===== src/rtl/clk_div_ctrl.sv =====
// clk_div_ctrl: runtime-reconfigurable clock divider with glitch-free
// start/stop and divisor updates that take effect only at period boundaries.
module clk_div_ctrl #(
  parameter int unsigned W           = 16,
  parameter int unsigned DEFAULT_DIV = 19
) (
  input  logic         sys_clk,
  input  logic         sys_rst_n,
  input  logic         start,
  input  logic         stop,
  input  logic         cfg_valid,
  input  logic [W-1:0] cfg_div,
  output logic         cfg_ready,
  output logic         cfg_err,
  output logic         clk_out,
  output logic         period_tick,
  output logic [W-1:0] div_active,
  output logic         busy
);

  typedef enum logic [1:0] {
    IDLE     = 2'd0,
    RUN      = 2'd1,
    STOPPING = 2'd2
  } state_t;

  localparam logic [W-1:0] DivReset = W'(DEFAULT_DIV);

  state_t       state_q, state_d;
  logic [W-1:0] cnt_q, cnt_d;
  logic [W-1:0] divActive_q, divActive_d;
  logic [W-1:0] pendDiv_q, pendDiv_d;
  logic         pendVld_q, pendVld_d;
  logic         clkOut_q, clkOut_d;
  logic         cfgErr_q, cfgErr_d;

  logic running;
  logic wrap;
  logic goReq;
  logic haltReq;
  logic accept;

  // start and stop raised together cancel each other out
  assign running = (state_q != IDLE);
  assign wrap    = running && (cnt_q == divActive_q);
  assign goReq   = start && !stop;
  assign haltReq = stop && !start;
  assign accept  = cfg_valid && !pendVld_q;

  // Next-state, counter and divisor bookkeeping
  always_comb begin
    state_d     = state_q;
    cnt_d       = cnt_q;
    divActive_d = divActive_q;
    pendDiv_d   = pendDiv_q;
    pendVld_d   = pendVld_q;
    cfgErr_d    = 1'b0;

    case (state_q)
      IDLE: begin
        cnt_d = '0;
        if (goReq) begin
          state_d = RUN;
        end
      end
      RUN: begin
        cnt_d = wrap ? '0 : cnt_q + W'(1);
        if (haltReq) begin
          state_d = STOPPING;
        end
      end
      STOPPING: begin
        cnt_d = wrap ? '0 : cnt_q + W'(1);
        if (goReq) begin
          state_d = RUN;
        end else if (wrap) begin
          state_d = IDLE;
          cnt_d   = '0;
        end
      end
      default: begin
        state_d = IDLE;
        cnt_d   = '0;
      end
    endcase

    // A held pending divisor becomes active at the boundary, including the
    // final boundary of a stop sequence.
    if (wrap && pendVld_q) begin
      divActive_d = pendDiv_q;
      pendVld_d   = 1'b0;
    end

    // An accept cannot coincide with a pending apply because ready is low
    // whenever a value is pending.
    if (accept) begin
      if (cfg_div == '0) begin
        cfgErr_d = 1'b1;
      end else if (state_q == IDLE) begin
        divActive_d = cfg_div;
      end else begin
        pendDiv_d = cfg_div;
        pendVld_d = 1'b1;
      end
    end

    clkOut_d = (state_d != IDLE) && (cnt_d <= (divActive_d >> 1));
  end

  // State and datapath registers with asynchronous reset
  always_ff @(posedge sys_clk or negedge sys_rst_n) begin
    if (!sys_rst_n) begin
      state_q     <= IDLE;
      cnt_q       <= '0;
      divActive_q <= DivReset;
      pendDiv_q   <= '0;
      pendVld_q   <= 1'b0;
      clkOut_q    <= 1'b0;
      cfgErr_q    <= 1'b0;
    end else begin
      state_q     <= state_d;
      cnt_q       <= cnt_d;
      divActive_q <= divActive_d;
      pendDiv_q   <= pendDiv_d;
      pendVld_q   <= pendVld_d;
      clkOut_q    <= clkOut_d;
      cfgErr_q    <= cfgErr_d;
    end
  end

  assign clk_out     = clkOut_q;
  assign period_tick = wrap;
  assign cfg_ready   = !pendVld_q;
  assign cfg_err     = cfgErr_q;
  assign div_active  = divActive_q;
  assign busy        = running;

endmodule


===== config.mk =====
export PLATFORM = ihp-sg13g2
export DESIGN_NAME = clk_div_ctrl
export DESIGN_NICKNAME = d
export VERILOG_FILES = /design/src/rtl/clk_div_ctrl.sv
export SDC_FILE = /design/constraint.sdc
export NUM_CORES = 1
export LEC_CHECK = 0
export BUFFER_PORTS_ARGS = -buffer_cell sg13g2_buf_2
export CELL_PAD_IN_SITES_DETAIL_PLACEMENT = 1
export CELL_PAD_IN_SITES_GLOBAL_PLACEMENT = 1
export CORE_ASPECT_RATIO = 2
export CORE_MARGIN = 30
export CORE_UTILIZATION = 40
export CTS_CLUSTER_DIAMETER = 30
export DETAILED_ROUTE_END_ITERATION = 6
export PLACE_DENSITY = 0.74
export SLEW_MARGIN = 40
export SYNTH_ARGS = -nofsm -noshare
export SYNTH_HDL_FRONTEND = slang
export SYNTH_SLANG_ARGS = --single-unit

===== constraint.sdc =====
create_clock -name sys_clk -period 2.5 [get_ports sys_clk]
set_clock_uncertainty 0.2 [all_clocks]
set_input_delay 0.125 -clock sys_clk [delete_from_list [all_inputs] [get_ports sys_clk]]
set_output_delay 0.125 -clock sys_clk [all_outputs]
set_load 0.05 [all_outputs]

# [After elaboration in Yosys (flattened, before gate mapping)]
# Cells that the tools add are included.
# W data, S select, Z words.
[totals] regBits=53 in_bits=21 output_inout_bits=21 elab_cells=47
[op_classes] n_addsub=1 n_lt_le_gt_ge=1 n_eq_ne=3 n_mux=19 n_bitwise=2 n_reduce_logical=14
[op_table] cell="$mux W16" count=7
[op_table] cell="$pmux W16 S2" count=1
[op_table] cell="$add A16 B1 Y16 const B" count=1
[op_table] cell="$eq A16 B16 Y1" count=1
[op_table] cell="$le A16 B15 Y1" count=1
[op_table] cell="$logic_not A16 Y1" count=1
[op_table] cell="$mux W2" count=4
[op_table] cell="$logic_and A1 B1 Y1" count=6
[op_table] cell="$mux W1" count=6
[op_table] cell="$pmux W2 S3" count=1
[op_table] cell="$reduce_bool A2 Y1" count=2
[op_table] cell="$logic_not A1 Y1" count=3
[op_table] cell="$reduce_and A3 Y1" count=1
[op_table] cell="$eq A2 B1 Y1 const B" count=1
[op_table] cell="$eq A2 B2 Y1 const B" count=1
[op_table] cell="$logic_not A2 Y1" count=1
[op_table] cell="$not A1 Y1" count=2

# [Longest topological paths before layout]
# Gate-level depths: netlist (run 1).
[logic_depth] depth_word=9 mapped_depth=15 ltp_nobuf=11

# [Worst setup path before layout (run 1)]
# Ideal clock, no wire load.
[synth_path] kind="register -> register" start="register divActive_q[11] (netlist: div_active[11])" end="register clkOut_q (netlist: clk_out)" setup_time_ps=132 t_arrival_ps=1782 required_ps=2168 setup_slack_ps=386 path_stages_with_launch=13 n_path_buf=2 period_less_slack_ps=2114 path_cell_list="dfrbpq_1 -> xor2_1 -> nor4_2 -> and2_1 -> buf_8 -> nand3_1 -> buf_4 -> a221oi_1 -> xor2_1 -> nand4_1 -> a221oi_1 -> and4_1 -> a221oi_1"
[synth_via] elab_chain_cells=9 word_cells_on_any_way=17 classes_between="1 x order compare; 1 x eq/ne; 11 x mux; 4 x reduce/logical"
[synth_lines] element="start: declaration" line="31" text="logic [W-1:0] divActive_q, divActive_d;"
[synth_lines] element="start signal: assignment" line="115" text="divActive_q <= DivReset;"
[synth_lines] element="start signal: assignment" line="123" text="divActive_q <= divActive_d;"
[synth_lines] element="$eq A16 B16 Y1 (*)" line="45" text="assign wrap = running && (cnt_q == divActive_q);"
[synth_lines] element="$logic_and A1 B1 Y1 (*)" line="45"
[synth_lines] element="$logic_and A1 B1 Y1 (*)" line="89" text="if (wrap && pendVld_q) begin"
[synth_lines] element="$mux W16 (*)" line="89"
[synth_lines] element="$mux W16" line="99" text="end else if (state_q == IDLE) begin"
[synth_lines] element="$mux W16" line="97" text="if (cfg_div == '0) begin"
[synth_lines] element="$mux W16 (*)" line="96" text="if (accept) begin"
[synth_lines] element="net divActive_d[7]" line="31"
[synth_lines] element="$le A16 B15 Y1 (*)" line="107" text="clkOut_d = (state_d != IDLE) && (cnt_d <= (divActive_d >> 1));"
[synth_lines] element="$logic_and A1 B1 Y1 (*)" line="107"
[synth_lines] element="net clkOut_d" line="34" text="logic clkOut_q, clkOut_d;"
[synth_lines] element="end signal: assignment" line="126" text="clkOut_q <= clkOut_d;"
[synth_lines] element="end: declaration" line="34"
# The timed path passes the listed nets; every way through them passes the cells marked *.
# A chain may end at the register's enable or synchronous reset.

# [Worst setup path in the final report (run 1)]
[layout_path] start="input port cfg_div[15]" end="register clkOut_q (netlist: clk_out)"
[layout_via] elab_chain_cells=5 word_cells_on_any_way=6 classes_between="1 x order compare; 3 x mux; 2 x reduce/logical"
[layout_lines] element="start: declaration" line="12" text="input logic [W-1:0] cfg_div,"
[layout_lines] element="$logic_not A16 Y1 or $mux W16 (tied branches)" line="97, 99"
[layout_lines] element="$mux W16 (*)" line="97"
[layout_lines] element="$mux W16 (*)" line="96"
[layout_lines] element="$le A16 B15 Y1 (*)" line="107"
[layout_lines] element="$logic_and A1 B1 Y1 (*)" line="107"
[layout_lines] element="net clkOut_d" line="34"
# Marks and branches as above.

==> flow_metrics.tcl, run 1 <==
set metrics [dict create \
    netlist.area_leader.share_pct 42.0 \
    clkTransAtPathRegs_ns 0.03 \
    synth_fp_nets 415 \
    vias 3479 \
    core_mm2 0.0152 \
    gr-total-overflow 0 \
    final_common_cell "buf_2" \
    taps 0 \
    wl_metal2_mm 10.0 \
    max-clock-path-buffers 2 \
    die_h_um 236 \
    fin_crit_ns 2.42 \
    hpwl_mm 13.9 \
    vdd_ir_drop_max_mv 2.58 \
    synthDistinctLibCells 32 \
    port-buffer-count 41 \
    numClockSinks 53 \
    clk_latency_ns 0.18 \
    drv_slew 0 \
    drv_fanout 0 \
    cts_tree "done" \
    avgViaCountPerCell 6.79 \
    synthTopCellsByArea "dfrbpq_1, xnor2_1, mux2_1" \
    initial_utilization_pct 40.7 \
    clock.fmax_mhz 413 \
    antenna_cells 0 \
    powerDensity_mw_per_mm2 276 \
    yosysSeqAreaShare_pct 42.0 \
    ios 42 \
    yosys.area.top_type "dfrbpq_1" \
    drt-initial-drc-count 274 \
    setup_viol 0 \
    antenna_found_initial 0 \
    crit_path_end_kind "flip-flop" \
    area_delta_synth_final_pct 20.9 \
    worst_pin_slew_ns 0.338 \
    rrSetupSlack_ns 0.09 \
    rows 46 \
    p_leak_nw 473 \
    grt_max_degree 9 \
    ant_nets 0 \
    dieArea_mm2 0.0349 \
    drt_wl_total_mm 17.2 \
    postSynthAreaPerCell_um2 15.7 \
    crit_arrival_ns 2.25 \
    grt_usage_pct 6.61 \
    p_total_mw 2.07 \
    period_share_pct 97.0 \
    cp-start-kind "input port" \
    first_pass_iters 4 \
    relSlewSlack_pct 86.5 \
    hold_class "in2reg" \
    r2r_end "clk_out" \
    syn-cell-area_mm2 0.00619 \
    holdPathEnd "div_active[10]" \
    path_class "in2reg" \
    cts_buffers 9 \
    hold_start "cfg_div[10]" \
    yosys_warnings 1 \
    drive_above_1_share_pct 17.8 \
    drc 0 \
    path_max_fanout 8 \
    htree_levels 3 \
    synth.ff_latch_count 53 \
    r2r_start "div_active[12]" \
    wl_metal3_mm 5.99 \
    r2r_cells 13 \
    dieWidth_um 148 \
    netlist_instances 394 \
    cts-root-buf "buf_8" \
    cp.required_ns 2.32 \
    fin_nets 532 \
    maxCapViolCount 0 \
    hold_violations 0 \
    place_congestion 0.519 \
    status "finished clean" \
    routedWlPerCell_um 33.7 \
    hold_depth 2 \
    grt_pass1_vias 3249 \
    grt_pass1_wl_mm 24.6 \
    final_cell_mix "buf_2, buf_1, dfrbpq_1, inv_1, nand2_1" \
    final_util_pct 49.2 \
    routed-wl-metal4_mm 1.21 \
]
-- flip-flops by register name, summed over array words and instances (netlist names) --
name        flops
clk_out         1
state_q         2
cnt_q          16
div_active     16
pendDiv_q      16
pendVld_q       1
cfg_err         1
-- report_power, final --
part	total, mW	switching (mW)	internal [mW]
registers	1.19	0.0287	1.16
clock network	0.484	0.215	0.269
logic	0.392	0.235	0.157
-- cells in the mapped netlist --
library cell,count
a21oi_1,16
a221oi_1,13
nor2_1,22
nor3_1,7
nand3_1,13
buf_1,14
dfrbpq_1,53
buf_2,7
o21ai_1,23
nor4_2,4
mux2_1,17
xor2_1,16
nand2_1,31
nor2b_1,1
buf_4,6
and2_1,7
nor2_2,2
a21o_1,3
xnor2_1,25
nand3b_1,1
inv_1,34
buf_8,3
nand4_1,27
nor4_1,11
nand2_2,2
and3_1,5
or4_1,2
and4_1,6
or2_1,2
a22oi_1,4
or3_1,2
nand2b_1,15
-- stage by stage --
step	hold WS, ns	setup slack (ns)	setup TNS, ns	area [um^2]	cells
global placement	0.0839	0.0986	0	6670	459
finish	0.0245	0.0758	0	7480	512
detailed placement	0.0959	0.0584	0	6670	459
floorplan	0.00650	0.386	0	6190	394
global route	0.0169	-0.0185	-0.0185	7480	512
CTS	0.00744	0.0174	0	7230	491
-- timing repair --
item                                    CTS  global route
hold endpoints to repair                 25             0
setup buffers                             0            21
gates resized for setup                   0            14
endpoints found under the setup margin    0             1
hold buffers                             20             0
-- worst max path at each step --
stage              startpoint       to  slack [ns]  cells after the start
3_5_place_dp         cnt_q[0]  clk_out        0.06                     12
6_report          cfg_div[15]  clk_out        0.08                     15
3_3_place_gp      cfg_div[13]  clk_out         0.1                     13
2_1_floorplan  div_active[11]  clk_out        0.39                     12
4_1_cts           cfg_div[15]  clk_out        0.02                     14
5_1_grt         div_active[9]  clk_out       -0.02                     13
-- layout make-up --
type / count / area [um^2]
fill: 1069 / 7710
clock inverter: 3 / 16.3
inverter: 34 / 185
sequential: 53 / 2600
clock buffer: 9 / 212
multi-input combinational: 277 / 3130
timing repair buffer: 136 / 1340
-- critical path: stages --
cell and delay [ns]:
dlygate4sd3_1 0.36, buf_2 0.09, nor4_2 0.14, nand4_1 0.15, buf_2 0.15, buf_2 0.12
buf_2 0.13, a221oi_1 0.14, a21oi_1 0.08, nand4_1 0.10, o21ai_1 0.14, nor4_2 0.17
nand4_1 0.13, and4_1 0.13, a221oi_1 0.10
-- kinds of logic (layout without fill, tap and decap cells) --
kind of cell              Yosys count  in the layout  synth area share, %
buffers and inverters              64            182                 8.21
AOI/OAI and AO/OA                  59             59                 10.1
and+or+nand+nor                   160            160                 25.1
xor gates and xnor gates           41             41                 9.62
muxes                              17             17                 4.99
DFF                                53             53                 42.0
-- per-layer routing --
| metal | track usage [%] | vias to the layer above | part of all wire [%] |
|---|---|---|---|
| Metal1 | - | 1652 | - |
| Metal2 | 19.6 | 1685 | 58 |
| Metal3 | 7.93 | 142 | 35 |
| Metal4 | 0.274 | 0 | 7.0 |
| Metal5 | 0 | - | 0 |
No activity file was read; power rests on OpenSTA's default activity.
==> run 2, diff against run 1 <==
- CORE_MARGIN: 30 -> 20
==> run 2 against run 1 <==
  * Non-clock buffer count fell by 6
  * Hold slack improved by 0.026 ns
  * Register-to-register slack improved by 0.08 ns
==> flow_metrics.tcl, run 2 (same netlist as run 1, synthesis figures left out) <==
set metrics [dict create \
    grt_max_degree 9 \
    setup_viol 0 \
    drt_wl_total_mm 17.2 \
    fin_area_mm2 0.00747 \
    relSlewSlack_pct 82.0 \
    drv_slew 0 \
    initial_utilization_pct 41.6 \
    area_delta_synth_final_pct 20.8 \
    wl_metal3_mm 5.76 \
    cts_tree "done" \
    htree_levels 3 \
    fin_crit_ns 2.48 \
    max-clock-path-buffers 2 \
    clock.fmax_mhz 404 \
    wl_metal2_mm 9.76 \
    period_share_pct 99.1 \
    ios 42 \
    place_congestion 0.482 \
    p_leak_nw 453 \
    avgViaCountPerCell 6.73 \
    powerDensity_mw_per_mm2 278 \
    core_mm2 0.0149 \
    placed_area_mm2 0.00673 \
    cts-root-buf "buf_8" \
    fin_nets 526 \
    final_common_cell "buf_1" \
    worst_pin_slew_ns 0.451 \
    clk_latency_ns 0.18 \
    cp.required_ns 2.34 \
    die_h_um 216 \
    routed-wl-metal4_mm 1.71 \
    ant_nets 0 \
    path_max_fanout 8 \
    maxCapViolCount 0 \
    vias 3406 \
    antenna_cells 0 \
    drv_fanout 0 \
    hold_class "in2reg" \
    numClockSinks 53 \
    grt_pass1_wl_mm 25.4 \
    grt_usage_pct 8.83 \
    vdd_ir_drop_max_mv 3.78 \
    final_cell_mix "buf_1, dfrbpq_1, buf_2, inv_1, nand2_1" \
    taps 0 \
    crit_arrival_ns 2.32 \
    dieArea_mm2 0.0276 \
    drt-initial-drc-count 179 \
    first_pass_iters 4 \
    status "finished clean" \
    drive_above_1_share_pct 17.4 \
    crit_path_end_kind "flip-flop" \
    grt_pass1_vias 3331 \
    hpwl_mm 13.9 \
    dieWidth_um 128 \
    path_class "in2reg" \
    routedWlPerCell_um 34.1 \
    drc 0 \
    p_total_mw 2.08 \
    cts_buffers 9 \
    gr-total-overflow 0 \
    antenna_found_initial 0 \
    port-buffer-count 41 \
    clkTransAtPathRegs_ns 0.03 \
    hold_violations 0 \
    rows 45 \
    cp-start-kind "input port" \
]
[run 2: cell types whose count changed in the layout (fill, tap and decap cells not counted), moves of 2 or more]
cell,change
buf_2,-12
buf_4,+4
dfrbpq_1,-3
dfrbpq_2,+3
nor4_1,-2
nor4_2,+2
[run 2: path summary, 6_finish.rpt]
check | start | end | slack, ns | cells past startpoint
min in group asynchronous | sys_rst_n | clk_out | 0.37 | 2
min | cfg_div[12] | div_active[12] | 0.05 | 3
max in group asynchronous | sys_rst_n | pendVld_q | 1.11 | 4
min reg2reg | pendDiv_q[7] | pendDiv_q[7] | 0.09 | 2
max reg2reg | cnt_q[0] | clk_out | 0.17 | 13
max | cfg_div[15] | clk_out | 0.02 | 15
[run 2: through the flow]
step / std cells / TNS [ns] / util (%) / hold slack, ns / setup slack, ns
final: 506 / 0 / 50.3 / 0.0509 / 0.0237
after global routing: 506 / -0.0576 / 50.3 / 0.0557 / -0.0576
after CTS: 495 / 0 / 49.1 / 0.0382 / 0.00711
after detailed placement: 462 / 0 / 45.3 / 0.0787 / 0.0718
after global placement: 462 / 0 / 45.3 / 0.0739 / 0.0689
after floorplan: 394 / 0 / - / 0.00650 / 0.386
[run 2: worst max-delay path, cell delays in order]
cell and delay (ns):
dlygate4sd3_1 0.36, buf_2 0.10, nor4_2 0.17, nand4_1 0.20, buf_1 0.11, buf_1 0.14, buf_2 0.14, a221oi_1 0.16
a21oi_1 0.08, nand4_1 0.09, o21ai_1 0.12, nor4_1 0.19, nand4_1 0.14, and4_1 0.12, a221oi_1 0.09
[run 2: cell type report]
cell class / instances / area (um^2)
sequential: 53 / 2610
clock inverter: 3 / 16.3
fill: 1042 / 7390
multi-input combinational: 277 / 3150
inverter: 34 / 185
clock buffer: 9 / 212
timing repair buffer: 130 / 1310
[run 2: report_power, final]
part | internal [mW] | switching (mW)
Clock | 0.269 | 0.222
Sequential | 1.16 | 0.0333
Combinational | 0.157 | 0.235
Total | 1.59 | 0.490
[run 2: repair_timing]
item                                    CTS  global route
setup buffers                             0            12
hold buffers                             21             0
hold endpoints to repair                 26             0
resized for setup                         0            18
endpoints found under the setup margin    0             1
[run 2: per-layer routing]
metal	part of all wire, %	vias to the layer above	track usage [%]
Metal5	0	-	0
Metal4	9.9	0	1.47
Metal3	33	156	9.99
Metal2	57	1602	26.0
Metal1	-	1648	-
==> run 3, diff against run 2 <==
- SETUP_SLACK_MARGIN: not set -> 0.05
==> run 3 against run 2 <==
  * Via count fell by 0.21%
  * Clock-buffer cell count did not move
  * Sequential power barely moved
  * Flip-flop and latch count did not move
  * Global-route usage fell by 0.063 points
  * Register-to-register slack improved by 0.02 ns
  * Critical endpoint unchanged
  * Setup slack improved by 0.083 ns
  * Core utilization rose by 0.38 points
  * Routed wire length rose by 0.89%
==> flow_metrics.tcl, run 3 (same netlist as run 1, synthesis figures left out) <==
set metrics [dict create \
    first_pass_iters 4 \
    final_util_pct 50.7 \
    htree_levels 3 \
    p_int_mw 1.59 \
    initial_utilization_pct 41.6 \
    grt_usage_pct 8.77 \
    finalNonFillerCells 515 \
    clock.fmax_mhz 418 \
    critPathTopFamily "buffers and inverters" \
    vdd_ir_drop_max_mv 2.28 \
    fin_nets 535 \
    crit_path_end_kind "flip-flop" \
    dr.max_layer_used "Metal5" \
    fin_area_mm2 0.00753 \
    final_common_cell "buf_1" \
    port-buffer-count 41 \
    p_leak_nw 448 \
    p_switching_mw 0.497 \
    dieWidth_um 128 \
    antenna_found_initial 0 \
    setup_viol 0 \
    holdWs_ns 0.0499 \
    drv_fanout 0 \
    swShare_pct 23.8 \
    relSlewSlack_pct 81.6 \
    ios 42 \
    drive_above_1_share_pct 17.5 \
    cp_slowest_stage_delay_ns 0.36 \
    hold_violations 0 \
    status "finished clean" \
    path_class "in2reg" \
    crit_start "cfg_div[4]" \
    p_clk_share_pct 23.6 \
    p_comb_share_pct 19.0 \
    crit_chain "dlygate4sd3_1 -> buf_2 -> nor4_2 -> nand4_1 -> buf_1 -> buf_1 -> buf_2 -> a221oi_1 -> a21oi_1 -> nand4_1 -> o21ai_1 -> nor4_2 -> nand4_1 -> and4_1 -> a221oi_1" \
    cp-start-kind "input port" \
    dieArea_mm2 0.0276 \
    grt_pass1_wl_mm 25.3 \
    core_mm2 0.0149 \
    path_max_fanout 8 \
    drt-initial-drc-count 213 \
    dpl_worst_slack_ns 0.0718 \
    clkTransAtPathRegs_ns 0.04 \
    powerDensity_mw_per_mm2 277 \
    grt_pass1_vias 3325 \
    pwr-share-seq_pct 57.4 \
    vias 3399 \
    cpMostUsedCell "nand4_1" \
    drt_wl_total_mm 17.4 \
    area_delta_synth_final_pct 21.7 \
    rsz0062_at_grt "no" \
    ant_nets 0 \
    period_share_pct 95.7 \
    worst_pin_slew_ns 0.460 \
    fillers 1051 \
    cts_buffers 9 \
    wl_metal3_mm 5.82 \
    hpwl_mm 13.9 \
    grt_max_degree 9 \
    maxCapViolCount 0 \
    routed-wl-metal4_mm 1.33 \
    tns_ns 0 \
    crit_slowest_cell "dlygate4sd3_1" \
    fin_crit_ns 2.39 \
    avgViaCountPerCell 6.60 \
    clk_latency_ns 0.18 \
    routedWlPerCell_um 33.8 \
    cts-root-buf "buf_8" \
    path_buf_inv 5 \
    hold_class "in2reg" \
    r2r_start "div_active[0]" \
    max-clock-path-buffers 2 \
    placed_area_mm2 0.00673 \
    antenna_cells 0 \
    cp.required_ns 2.34 \
    die_h_um 216 \
    fin_ws_ns 0.107 \
    gr-total-overflow 0 \
    hold_start "cfg_div[12]" \
    numClockSinks 53 \
    taps 0 \
    drv_slew 0 \
    final_cell_mix "buf_1, buf_2, dfrbpq_1, inv_1, nand2_1" \
    wl_metal2_mm 10.2 \
    drc 0 \
    placed_cells 462 \
    cts_tree "done" \
    p_total_mw 2.08 \
    place_congestion 0.482 \
    rows 45 \
    crit_arrival_ns 2.24 \
]
[run 3: routing by layer]
layer	up-vias	GRT usage, %
Metal3	118	9.95
Metal2	1616	25.9
Metal1	1663	-
Metal5	-	0
Metal4	2	1.33
[run 3: final timing paths]
check | to | slack (ns) | cells after the start
max in group asynchronous | cfg_err | 1.12 | 4
worst min-delay path | div_active[12] | 0.05 | 3
worst max-delay path | clk_out | 0.11 | 15
worst min register to register | pendDiv_q[7] | 0.10 | 2
worst max register to register | clk_out | 0.19 | 13
min in group asynchronous | clk_out | 0.36 | 2
[run 3: timing repair]
| action | in CTS | in global routing |
|---|---|---|
| endpoints found under the setup margin | 1 | 1 |
| resized for setup | 1 | 19 |
| setup buffers | 1 | 19 |
| hold buffers | 21 | 0 |
| endpoints found under the hold margin | 26 | 0 |
| pin swaps | 3 | 20 |
[run 3: layout make-up]
type,instances,area (um^2),share of cell area [%]
inverter,34,185,2.46
sequential,53,2610,34.6
multi-input combinational,277,3120,41.4
clock buffer,9,212,2.82
clock inverter,3,16.3,0.217
timing repair buffer,139,1390,18.5
[run 3: worst register-to-register path: stages (launching register included)]
cell	delay [ns]
dfrbpq_1	0.22
xnor2_1	0.15
nor4_2	0.21
and2_2	0.18
buf_4	0.13
buf_8	0.08
nand4_1	0.13
nand4_1	0.09
buf_4	0.12
nor2_1	0.04
o21ai_1	0.08
a21o_2	0.15
nand3_1	0.20
a221oi_1	0.18
[run 3: power by group through the flow]
stage          Sequential (mW)  Clock [mW]  Combinational, mW
2_1_floorplan             1.20           0              0.226
3_3_place_gp              1.20           0              0.345
3_5_place_dp              1.21           0              0.354
4_1_cts                   1.19       0.496              0.377
5_1_grt                   1.20       0.530              0.426
6_report                  1.20       0.492              0.395
